## src/rtl/kronos_lsu.sv

```systemverilog
// rtl/kronos_lsu.sv - load-store unit: one memory op at a time, bus req/ack, load align/extend, writeback
module kronos_lsu #(
    parameter int unsigned TIMEOUT = 0
) (
    input  logic        clk,
    input  logic        rstz,
    input  logic        lsu_vld,
    output logic        lsu_rdy,
    input  logic [31:0] lsu_addr,
    input  logic [31:0] lsu_wdata,
    input  logic [1:0]  lsu_size,
    input  logic        lsu_unsigned,
    input  logic        lsu_store,
    input  logic [4:0]  lsu_rd,
    output logic        lsu_done,
    output logic [1:0]  lsu_err,
    output logic [31:0] data_addr,
    input  logic [31:0] data_rd_data,
    output logic [31:0] data_wr_data,
    output logic [3:0]  data_mask,
    output logic        data_wr_en,
    output logic        data_req,
    input  logic        data_ack,
    output logic [31:0] regwr_data,
    output logic [4:0]  regwr_sel,
    output logic        regwr_en
);

    typedef enum logic [1:0] {
        ST_IDLE = 2'd0,
        ST_REQ  = 2'd1,
        ST_DONE = 2'd2
    } state_t;

    localparam logic [1:0] ERR_OK    = 2'd0;
    localparam logic [1:0] ERR_ALIGN = 2'd1;
    localparam logic [1:0] ERR_TMO   = 2'd2;
    localparam logic [31:0] TMO_LAST = TIMEOUT - 1;

    state_t      state_q, state_d;
    logic [31:0] addr_q;
    logic [31:0] wdata_q;
    logic [3:0]  mask_q;
    logic        wr_en_q;
    logic        store_q;
    logic [1:0]  size_q;
    logic        uns_q;
    logic [1:0]  off_q;
    logic [4:0]  rd_q;
    logic [1:0]  err_q;
    logic [31:0] regwr_data_q;
    logic [31:0] cnt_q;

    logic        accept;
    logic        misaligned;
    logic        timeout_hit;
    logic [3:0]  mask_d;
    logic [31:0] wdata_d;

    assign accept      = (state_q == ST_IDLE) && lsu_vld;
    assign timeout_hit = (TIMEOUT != 0) && (cnt_q == TMO_LAST);

    always_comb begin
        misaligned = 1'b0;
        mask_d     = 4'b1111;
        wdata_d    = lsu_wdata;
        case (lsu_size)
            2'd0: begin
                mask_d  = 4'b0001 << lsu_addr[1:0];
                wdata_d = {4{lsu_wdata[7:0]}};
            end
            2'd1: begin
                misaligned = lsu_addr[0];
                mask_d     = 4'b0011 << lsu_addr[1:0];
                wdata_d    = {2{lsu_wdata[15:0]}};
            end
            2'd2: misaligned = (lsu_addr[1:0] != 2'b00);
            default: misaligned = 1'b1;
        endcase
    end

    // Shift the addressed lane down to bit 0, then sign/zero extend by access size.
    function automatic logic [31:0] load_align(input logic [31:0] raw, input logic [1:0] off,
                                               input logic [1:0] size, input logic uns);
        logic [31:0] sh;
        sh = raw >> {off, 3'b000};
        case (size)
            2'd0:    load_align = uns ? {24'd0, sh[7:0]}  : {{24{sh[7]}}, sh[7:0]};
            2'd1:    load_align = uns ? {16'd0, sh[15:0]} : {{16{sh[15]}}, sh[15:0]};
            default: load_align = sh;
        endcase
    endfunction

    always_ff @(posedge clk) begin
        if (!rstz) begin
            state_q <= ST_IDLE;
        end else begin
            state_q <= state_d;
        end
    end

    always_comb begin
        state_d = state_q;
        case (state_q)
            ST_IDLE: if (lsu_vld) state_d = misaligned ? ST_DONE : ST_REQ;
            ST_REQ:  if (data_ack || timeout_hit) state_d = ST_DONE;
            ST_DONE: state_d = ST_IDLE;
            default: state_d = ST_IDLE;
        endcase
    end

    always_comb begin
        lsu_rdy  = (state_q == ST_IDLE);
        data_req = (state_q == ST_REQ);
        lsu_done = (state_q == ST_DONE);
        regwr_en = (state_q == ST_DONE) && !store_q && (err_q == ERR_OK) && (rd_q != 5'd0);
    end

    always_ff @(posedge clk) begin
        if (!rstz) begin
            addr_q       <= '0;
            wdata_q      <= '0;
            mask_q       <= '0;
            wr_en_q      <= 1'b0;
            store_q      <= 1'b0;
            size_q       <= '0;
            uns_q        <= 1'b0;
            off_q        <= '0;
            rd_q         <= '0;
            err_q        <= ERR_OK;
            regwr_data_q <= '0;
            cnt_q        <= '0;
        end else if (accept) begin
            addr_q  <= {lsu_addr[31:2], 2'b00};
            wdata_q <= wdata_d;
            mask_q  <= mask_d;
            wr_en_q <= lsu_store;
            store_q <= lsu_store;
            size_q  <= lsu_size;
            uns_q   <= lsu_unsigned;
            off_q   <= lsu_addr[1:0];
            rd_q    <= lsu_rd;
            err_q   <= misaligned ? ERR_ALIGN : ERR_OK;
            cnt_q   <= '0;
        end else if (state_q == ST_REQ) begin
            // An ack arriving on the same edge as the timeout still completes the op.
            if (data_ack) begin
                regwr_data_q <= load_align(data_rd_data, off_q, size_q, uns_q);
            end else begin
                cnt_q <= cnt_q + 32'd1;
                if (timeout_hit) err_q <= ERR_TMO;
            end
        end
    end

    assign lsu_err      = err_q;
    assign data_addr    = addr_q;
    assign data_wr_data = wdata_q;
    assign data_mask    = mask_q;
    assign data_wr_en   = wr_en_q;
    assign regwr_data   = regwr_data_q;
    assign regwr_sel    = rd_q;

endmodule

```

## config.mk

```make
export PLATFORM = asap7
export DESIGN_NAME = kronos_lsu
export DESIGN_NICKNAME = d
export VERILOG_FILES = /design/src/rtl/kronos_lsu.sv
export SDC_FILE = /design/constraint.sdc
export NUM_CORES = 1
export LEC_CHECK = 0
export ABC_AREA = 1
export BUFFER_PORTS_ARGS = -buffer_cell BUFx2_ASAP7_75t_R
export CORE_MARGIN = 1.2
export CORE_UTILIZATION = 30
export CORNER = TC
export CTS_BUF_LIST = BUFx2_ASAP7_75t_R BUFx4_ASAP7_75t_R BUFx8_ASAP7_75t_R
export CTS_CLUSTER_SIZE = 12
export DETAILED_ROUTE_END_ITERATION = 10
export SYNTH_ARGS = -nofsm -noshare
export SYNTH_HDL_FRONTEND = slang
export SYNTH_SLANG_ARGS = --single-unit
```

## constraint.sdc

```tcl
# times in ps, capacitances in fF
create_clock -name clk -period 230 [get_ports clk]
set_input_delay 34.5 -clock clk [delete_from_list [all_inputs] [get_ports clk]]
set_output_delay 34.5 -clock clk [all_outputs]
set_load 0.5 [all_outputs]
```

# == Yosys cells after proc, flatten, opt, wreduce, memory -nomap -nowiden ==
# Cells that the tools add are included.
# word_totals
ff_bits,113
in_bits,109
output_inout_bits,112
word_cells,47
# op_classes
n_eq_ne,7
n_shift,3
mux,12
bitwise_logic,1
reduce_logical,13
# op_table
operator,count
32-bit one-hot mux with 2 select lines,2
32-bit two-way mux,2
32-bit by 5-bit >> shifter with 32-bit output,1
2-bit zero test,4
2-bit two-way mux,4
4-bit one-hot mux with 2 select lines,1
"2-bit by 1-bit equality test with 1-bit output, second input constant",3
5-bit nonzero test,1
"2-bit equality test, second input constant",2
1-bit logical AND,4
2-bit one-hot mux with 2 select lines,1
"1-bit by 2-bit << shifter with 4-bit output, first input constant",1
"2-bit by 2-bit << shifter with 4-bit output, first input constant",1
1-bit one-hot mux with 3 select lines,1
3-bit AND reduction,1
"2-bit by 1-bit != test with 1-bit output, second input constant",1
"2-bit != test, second input constant",1
2-bit AND reduction,1
2-bit nonzero test,1
1-bit zero test,1
1-bit two-way mux,1
1-bit NOT,1

# == Depth between registers and ports, before layout ==
# Gate-level depths: netlist of run 1.
# depth
ltp_word,5
depth_mapped,8
ltp_nobuf,6

# == Least setup slack after synthesis of run 1 ==
# OpenSTA, ideal clock, no wires.
# synth_timing
path_kind,register to register
start,register state_q[0]
end,register size_q[1]
arrival_ps,212.5
required_time_ps,209.8
slack_ps,-2.7
path_stages_with_launch,6
n_path_buf,3
path_cell_list,DFFHQNx1 -> AND3x1 -> BUFx2 -> BUFx3 -> BUFx3 -> OA211x2
# synth_between
elab_chain_len,2
# synth_lines
item,line_no,rtl
start: declaration,40,"state_t state_q, state_d;"
start signal: assignment,98,state_q <= state_d;
2-bit zero test,60,assign accept = (state_q == ST_IDLE) && lsu_vld;
1-bit logical AND,60,
end signal: assignment,139,size_q <= lsu_size;
end: declaration,46,logic [1:0] size_q;
# Every way passes these cells.
# A chain may end at the register's enable or synchronous reset.

# == Worst setup path in the final report of run 1 ==
# layout_timing
start,register state_q[0]
end,output port regwr_en
# layout_between
elab_chain_len,4
# layout_lines
item,line_no,rtl
2-bit equality test,116,regwr_en = (state_q == ST_DONE) && !store_q && (err_q == ERR_OK) && (rd_q != 5'd0);
1-bit logical AND (3 in series),116,
end: declaration,26,output logic regwr_en
# Every way passes these cells.

==> reports/qor.csv, run 1 <==
metric,value,unit
synth_ff_type,DFFHQNx1,
grt_max_degree,67,
reg2reg_depth,8,
path_clk_slew,43,ps
synth_top_area_share,38.0,%
worst_slack,-30.2,ps
dieArea,374,sq um
portBuffers,217,
gp_congestion,0.551,
ys_seq_area_share,38.0,%
crit-reg2reg-launch,state_q[1],
initial_core_util,30.5,%
die_h,19.3,um
min_path_type,primary input to register,
status,"complete, but fails checks",
antenna_cells,0,
tritoncts,built,
synth_most_common_cell,OA21x2,
avgSynthCellArea,0.120,sq um
drv_cap,0,
first_global_vias,7280,
place_ws,-6.35,ps
synth.area.top_cells,"DFFHQNx1, OA21x2, AOI21x1",
numCtsBuffers,9,
routedWlPerCell,2.08,um
maxSlewViolCount,0,
pwr_density_cell,12300,nW/um^2
critPathArrivalTime,226,ps
fmax,3840,MHz
holdCritStartpoint,data_rd_data[27],
grt_pass1_wl,3750,um
coreArea,282,sq um
cp_data_required_time,196,ps
num_vias,7632,
path_max_fanout,2,
track_usage,7.99,%
drive_gt1_share,56.2,%
yosysUniqueCellTypes,29,
ir_drop,4.53,mV
synth_seq_cells,112,
via_per_inst,6.22,
leakagePower,119,nW
finalPower,0.00154,W
cp-end-kind,primary output,
cts_buffer_depth,2,
areaGrowthSynthToFinish,46.0,%
firstDrtPassIters,4,
grt_setup_unrepaired,true,
critPathLaunchType,register,
io_pins,221,
slew_headroom,68.0,%
hpwl,1820,um
hold_path_depth,5,
overflow,0,
worstSkewPairLatency,72,ps
final_nets,1207,
worstSetupStartpoint,state_q[0],
finalSetupViolCount,106,
synth_common_cells,"OA21x2, INVx1, DFFHQNx1",
tightestPinTransition,102,ps
violations,setup timing,
drt_wl_total,2560,um
final_cell_area,126,sq um
min_period,260,ps
yosysWarnings,1,
synth_cells,719,
drt_iter0_markers,151,
async_flop_share,0,%
critPathKind,register to primary output,
ant_nets,0,
fillerInstances,1425,
setup-tns-final,-871,ps
drc,0,
cts.sinks,112,
hold_viol_final,0,
post-route-period-util,113,%
row_count,62,
htree_levels,3,
yosysTopAreaCell,DFFHQNx1,
place_area,105,sq um
cts_root_buf,BUFx4,
clock_skew,5.80,ps
syn-cell-area,86.0,sq um
die_w,19.3,um
==> what timing repair did <==
item                       CTS  global route
pin swaps                   24            57
resized for setup           23            65
hold endpoints to repair    92             3
setup endpoints to repair   33           100
setup buffers               10            11
gates cloned                 4            11
hold buffers               130             2
==> power breakdown <==
| part | switching [W] | internal, W |
|---|---|---|
| registers | 0.0000198 | 0.000633 |
| clock network | 0.000259 | 0.000107 |
| logic | 0.000234 | 0.000286 |
==> routing by layer <==
metal	track usage, %	part of all wire (%)	routed length, um
M2	17.6	38	973
M4	3.29	10	267
M6	0	0	0
M7	0	0	0
M3	15.9	47	1210
M5	2.21	4.0	102
==> kinds of logic (layout without fill, tap and decap cells) <==
family                 after synthesis  after routing  share of synthesized area, %
AO/OA/AOI/OAI                      316            316                          38.6
buffers and inverters              188            570                          12.4
flip-flops                         112            112                          38.0
AND/OR/NAND/NOR                    102            102                          11.0
other                                1              3                        0.0509
==> through the flow <==
| step | cells | utilization, % | hold WS, ps |
|---|---|---|---|
| after floorplan | 721 | - | 36.9 |
| after global placement | 1043 | 37.3 | 60.8 |
| after detailed placement | 1043 | 37.3 | 60.5 |
| after CTS | 1203 | 42.5 | 0.387 |
| after global routing | 1227 | 44.5 | 0.509 |
| final | 1227 | 44.5 | 2.62 |
==> layout make-up <==
| class | instances | area, sq um | share of cell area [%] |
|---|---|---|---|
| Tie cell | 3 | 0.131 | 0.105 |
| Tap cell | 124 | 3.62 | 2.88 |
| Multi-Input combinational cell | 418 | 43.3 | 34.5 |
| Clock buffer | 9 | 0.919 | 0.732 |
| Timing Repair Buffer | 420 | 36.7 | 29.3 |
| Clock inverter | 7 | 2.11 | 1.68 |
| Inverter | 134 | 6.11 | 4.87 |
| Sequential cell | 112 | 32.7 | 26.0 |
==> critical path: stages (launching register included) <==
cell and delay [ps]:
DFFHQNx1 62, INVx1 12, NOR2x1 15, AND3x1 26
OA21x2 22, BUFx3 16
==> flip-flops by register name (all words and copies together) (netlist names) <==
| register | count |
|---|---|
| state_q | 2 |
| data_mask | 4 |
| regwr_sel | 5 |
| uns_q | 1 |
| lsu_err | 1 |
| data_addr | 30 |
| store_q | 1 |
| regwr_data | 32 |
| size_q | 2 |
| off_q | 2 |
| data_wr_data | 32 |
==> placed cells by master (no fill, tap or decap), types with 2 or more instances in the layout <==
cell type,n
OAI22x1,5
AO22x1,7
BUFx2,345
OA21x2,137
OA211x2,2
BUFx12f,18
INVx2,6
CKINVDCx11,2
AOI21x1,83
AND3x1,9
AND2x2,18
INVx4,3
OR3x1,2
DFFHQNx1,111
BUFx3,24
BUFx4,9
NAND2x2,11
TIELOx1,3
AO21x1,70
BUFx6f,28
NOR2x2,2
BUFx4f,4
NOR2x1,12
OAI21x1,10
INVx1,124
NAND2x1,44
==> path summary, 6_finish.rpt <==
kind                            slack, ps              to
worst max-delay path                  -30        regwr_en
worst min-delay path                    3  regwr_data[27]
worst max register to register        -19    data_mask[3]
worst min register to register         62    data_mask[1]
(Power assumes the default switching activity.)
==> inputs of run 2 (changes only) <==
--- a/config.mk
+++ b/config.mk
@@ -6,7 +6,7 @@
 export NUM_CORES = 1
 export LEC_CHECK = 0
 export ABC_AREA = 1
-export BUFFER_PORTS_ARGS = -buffer_cell BUFx2_ASAP7_75t_R
+export BUFFER_PORTS_ARGS = -buffer_cell BUFx4_ASAP7_75t_R
 export CORE_MARGIN = 1.2
 export CORE_UTILIZATION = 30
 export CORNER = TC
==> reports/qor.csv, run 2 (same netlist as run 1, synthesis figures left out) <==
metric,value,unit,change
numCtsBuffers,9,,unchanged
slew_headroom,62.9,%,-5.1 points
post-route-period-util,113,%,-0.47 points
dr_wl_m4,255,um,-4.5%
drive_gt1_share,54.3,%,-1.9 points
ant_nets,0,,unchanged
critPathKind,register to primary output,,
dieArea,374,sq um,unchanged
grt_pass1_wl,3720,um,-0.91%
cts_buffer_depth,2,,unchanged
pwr_density_cell,12100,nW/um^2,-1.0%
violations,setup timing,,
grt_setup_unrepaired,true,,
track_usage,7.95,%,-0.032 points
ir_drop,3.58,mV,-21%
tritoncts,built,,
dr_wl_m3,1170,um,-3.6%
routedWlPerCell,2.12,um,+1.9%
wl_m2,981,um,+0.82%
hpwl,1830,um,+0.79%
cts.sinks,112,,unchanged
final_nets,1171,,-3.0%
gp_congestion,0.555,,+0.67%
setup-tns-final,-577,ps,+294 ps
drv_cap,0,,unchanged
drt_iter0_markers,93,,-38%
fmax,3860,MHz,+0.42%
antenna_cells,0,,unchanged
overflow,0,,unchanged
first_global_vias,6897,,-5.3%
cp_data_required_time,196,ps,about the same
critPathLaunchType,register,,
coreArea,282,sq um,unchanged
cp-end-kind,primary output,,
portBuffers,217,,unchanged
path_clk_slew,38,ps,-4 ps
hold_ws,1.41,ps,-1.21 ps
htree_levels,3,,unchanged
die_w,19.3,um,unchanged
min_period,259,ps,-1.09 ps
layout_commonest_cell,BUFx4,,
worstSkewPairLatency,71,ps,about the same
worst_slack,-29.1,ps,+1.09 ps
most-common-layout-cells,"BUFx4, OA21x2, INVx1",,
cts_root_buf,BUFx4,,
critPathArrivalTime,225,ps,about the same
num_vias,7468,,-2.1%
status,"complete, but fails checks",,
leakagePower,128,nW,+7.0%
initial_core_util,30.5,%,unchanged
drc,0,,unchanged
firstDrtPassIters,4,,unchanged
io_pins,221,,unchanged
min_path_type,primary input to register,,
fillerInstances,1477,,+3.6%
drt_wl_total,2530,um,-1.1%
path_max_fanout,2,,unchanged
clock_skew,5.23,ps,-0.573 ps
areaGrowthSynthToFinish,48.5,%,
via_per_inst,6.27,,+0.81%
grt_max_degree,67,,unchanged
tightestPinTransition,119,ps,+16.4 ps
maxSlewViolCount,0,,unchanged
die_h,19.3,um,unchanged
finalSetupViolCount,95,,-10%
row_count,62,,unchanged
hold_viol_final,0,,unchanged
-- run 2: cell count changes in the layout (fill, tap and decap cells not counted), sizes merged --
| cell | before | now |
|---|---|---|
| BUF | 429 | 393 |
-- run 2: repair_timing --
action,4_1_cts,5_1_grt
hold buffers,63,38
setup endpoints to repair,48,100
gates resized for setup,22,49
setup buffers,15,8
gates cloned,4,7
pin swaps,8,67
hold endpoints to repair,48,34
-- run 2: stage by stage --
step,setup slack [ps],cell area (sq um),utilization (%),instances,total power (W)
5_1_grt,-40.0,128,45.3,1191,0.00160
3_3_place_gp,-14.4,111,39.5,1042,0.00114
4_1_cts,-33.1,121,43.0,1139,0.00151
6_report,-29.1,128,45.3,1191,0.00155
3_5_place_dp,-16.9,111,39.5,1042,0.00114
2_1_floorplan,0.554,86.1,-,721,0.000968
-- run 2: report_power, final --
group	leakage, nW	total, W	switching [W]	internal (W)
combinational	100	0.000540	0.000227	0.000313
sequential	25.2	0.000653	0.0000192	0.000633
clock	2.56	0.000356	0.000252	0.000104
total	128	0.00155	0.000499	0.00105
-- run 2: path summary, 6_finish.rpt --
path                       from          endpoint  slack (ps)  cells after the start
setup / recovery     state_q[0]          regwr_en         -29                      5
setup reg to reg     state_q[0]        state_q[1]         -16                     10
hold reg to reg    data_mask[1]      data_mask[1]          61                      1
hold / removal    lsu_wdata[19]  data_wr_data[19]           1                      4
-- run 2: critical path, cell delays in order, from the launching register on --
cell and delay (ps):
DFFHQNx1 62, INVx1 13, NOR2x1 15, AND3x1 26, OA21x2 23, BUFx6f 15
-- run 2: area by class of cell --
type / instances / area [sq um] / share of cell area [%]
sequential: 112 / 32.7 / 25.6
inverter: 134 / 6.09 / 4.77
timing repair buffer: 384 / 39.4 / 30.8
tie: 3 / 0.131 / 0.103
tap: 124 / 3.62 / 2.83
clock inverter: 7 / 2.01 / 1.58
clock buffer: 9 / 0.919 / 0.719
multi-input combinational: 418 / 42.9 / 33.6
-- run 2: per-layer routing --
| layer | up-vias | track usage (%) | part of all wire [%] |
|---|---|---|---|
| M1 | 3001 | - | - |
| M2 | 3917 | 17.3 | 39 |
| M3 | 425 | 15.4 | 46 |
| M4 | 125 | 3.67 | 10 |
| M5 | 0 | 2.61 | 4.8 |
| M6 | 0 | 0 | 0 |
| M7 | - | 0 | 0 |
==> inputs of run 3 (changes only) <==
--- a/config.mk
+++ b/config.mk
@@ -5,7 +5,6 @@
 export SDC_FILE = /design/constraint.sdc
 export NUM_CORES = 1
 export LEC_CHECK = 0
-export ABC_AREA = 1
 export BUFFER_PORTS_ARGS = -buffer_cell BUFx4_ASAP7_75t_R
 export CORE_MARGIN = 1.2
 export CORE_UTILIZATION = 30
==> reports/qor.csv, run 3 <==
metric,value,unit,change
status,"complete, but fails checks",,
violations,setup timing,,
fillerInstances,1354,,-8.3%
syn-cell-area,78.4,sq um,-8.8%
yosysWarnings,1,,unchanged
cts_root_buf,BUFx4,,
htree_levels,3,,unchanged
tightestPinTransition,66.9,ps,-51.8 ps
synth_seq_cells,112,,unchanged
cts_buffer_depth,2,,unchanged
drc,0,,unchanged
coreArea,256,sq um,-9.1%
cts.sinks,112,,unchanged
critPathTopFamily,buffers and inverters,,
drt_iter0_markers,88,,-5.4%
gp_congestion,0.528,,-4.9%
setup-tns-final,-2036,ps,-1460 ps
power_frac_seq,44.3,%,+2.2 points
track_usage,8.04,%,+0.085 points
numCtsBuffers,9,,unchanged
final_nets,1060,,-9.5%
hpwl,1650,um,-9.8%
cp-end-kind,register,,
synth_most_common_cell,INVx1,,
via_per_inst,6.35,,+1.2%
switchingPower,0.000422,W,-15%
grt_pass1_wl,3490,um,-6.1%
synth_cells,643,,-11%
share_comb_of_total_power,34.8,%,about the same
critPathLaunchType,register,,
crit_top_cell,BUFx3,,
critPathArrivalTime,330,ps,+106 ps
min_period,260,ps,+0.764 ps
synth_common_cells,"INVx1, DFFHQNx1, OA211x2",,
routedWlPerCell,2.26,um,+6.2%
areaGrowthSynthToFinish,49.3,%,
yosysTopAreaCell,DFFHQNx1,,
drive_gt1_share,62.6,%,+8.3 points
slowest_stage,DFFHQNx1,,
hold_viol_final,0,,unchanged
fmax,3850,MHz,-0.29%
cp_data_required_time,300,ps,+105 ps
path_clk_slew,33,ps,-5 ps
avgSynthCellArea,0.122,sq um,+2.0%
finalSetupViolCount,106,,+12%
netSwitchingFraction,28.7,%,-3.5 points
post-route-period-util,113,%,+0.33 points
tritoncts,built,,
final_cell_area,117,sq um,-8.3%
finalPower,0.00147,W,-5.0%
clock_skew,5.22,ps,-0.00682 ps
ir_drop,3.88,mV,+8.4%
num_vias,6815,,-8.7%
yosysUniqueCellTypes,27,,-6.9%
pwr_density_cell,12600,nW/um^2,+3.6%
layout_commonest_cell,BUFx4,,
final_util,45.7,%,+0.39 points
antenna_cells,0,,unchanged
synth_ff_type,DFFHQNx1,,
portBuffers,217,,unchanged
initial_core_util,30.6,%,+0.098 points
io_pins,221,,unchanged
row_count,59,,-4.8%
place_ws,-29.8,ps,-12.9 ps
p_int,0.00105,W,-0.13%
synth.area.top_cells,"DFFHQNx1, OA211x2, AO21x1",,
grt_setup_unrepaired,true,,
path_cells,BUFx3 > BUFx3 > AND3x4 > BUFx3 > BUFx6f > BUFx6f > OR2x2 > OA211x2,,
maxSlewViolCount,0,,unchanged
async_flop_share,0,%,unchanged
drt_wl_total,2420,um,-4.2%
slew_headroom,79.1,%,+16 points
ant_nets,0,,unchanged
first_global_vias,6494,,-5.8%
die_w,18.6,um,-4.0%
synth_top_area_share,41.7,%,+3.7 points
worst_slack,-29.9,ps,-0.764 ps
place_area,103,sq um,-7.1%
overflow,0,,unchanged
dieArea,345,sq um,-7.7%
critPathBufInv,5,,+3
firstDrtPassIters,4,,unchanged
path_max_fanout,7,,+5
most-common-layout-cells,"BUFx4, INVx1, DFFHQNx1",,
worstSkewPairLatency,69,ps,-2 ps
min_path_type,primary input to register,,
drv_cap,0,,unchanged
ys_seq_area_share,41.7,%,+3.7 points
slowest_delay,67,ps,+5 ps
leakagePower,119,nW,-7.3%
critPathKind,register to register,,
grt_max_degree,42,,-37%
die_h,18.6,um,-4.0%
pwr-share-clk,20.9,%,-2.1 points
==> run 3: changes by cell type in the layout (fill, tap and decap cells not counted), sizes merged, moves of 8 or more <==
cell	before	now
OA21	137	35
OA211	2	100
AOI21	83	0
OR2	0	58
NAND2	55	13
BUF	393	352
AND2	19	33
AO221	0	10
INV	136	128
==> run 3: cells by family after synthesis <==
family | share of synthesized area [%]
compound gates | 32.2
flops | 41.7
buf+inv | 11.7
other cells | 0.0558
simple gates | 14.4
==> run 3: path summary, 6_finish.rpt <==
path | startpoint | end | slack, ps | cells after the start
hold / removal | lsu_addr[0] | off_q[0] | 6 | 2
setup reg to reg | state_q[1] | data_mask[1] | -30 | 8
hold reg to reg | data_mask[0] | data_mask[0] | 58 | 1
setup / recovery | state_q[1] | data_mask[1] | -30 | 8
==> run 3: worst register-to-register path, delay by kind of cell, from the launching register on <==
kind,cells,stage delay [ps]
flops,1,67
compound gates,1,34
buf+inv,5,106
simple gates,2,55
==> run 3: repair_timing <==
item                                    4_1_cts  5_1_grt
pin swaps                                    14       24
gates resized for setup                      28       71
setup buffers                                10       24
hold buffers                                 45        1
endpoints found under the setup margin       87      102
gates cloned                                  6       12
endpoints found under the hold margin        45        1
==> run 3: cell type report <==
cell class	count	area, sq um	share of cell area (%)
sequential	112	32.7	27.9
timing repair buffer	343	36.2	31.0
inverter	123	5.44	4.65
tie	3	0.131	0.112
clock inverter	7	1.06	0.909
clock buffer	9	0.919	0.785
tap	118	3.44	2.94
multi-input combinational	359	37.2	31.7
==> run 3: per-stage QoR <==
| step | cells | hold WS (ps) |
|---|---|---|
| floorplan | 645 | 51.2 |
| detailed placement | 961 | 58.5 |
| global placement | 961 | 59.5 |
| CTS | 1038 | 1.31 |
| finish | 1074 | 5.79 |
| global route | 1074 | 1.11 |
==> run 3: power groups by stage <==
stage | logic, W | clock network, W | registers, W
floorplan | 0.000257 | 0 | 0.000676
CTS | 0.000462 | 0.000312 | 0.000652
global placement | 0.000421 | 0 | 0.000677
finish | 0.000512 | 0.000308 | 0.000652
detailed placement | 0.000421 | 0 | 0.000677
global route | 0.000537 | 0.000328 | 0.000654
==> run 3: metal layers <==
layer	wire [um]	up-vias	GRT usage, %
M2	975	3535	17.8
M7	0	-	0
M5	112	0	2.86
M6	0	0	0
M1	-	2762	-
M4	263	118	4.18
M3	1070	400	14.8
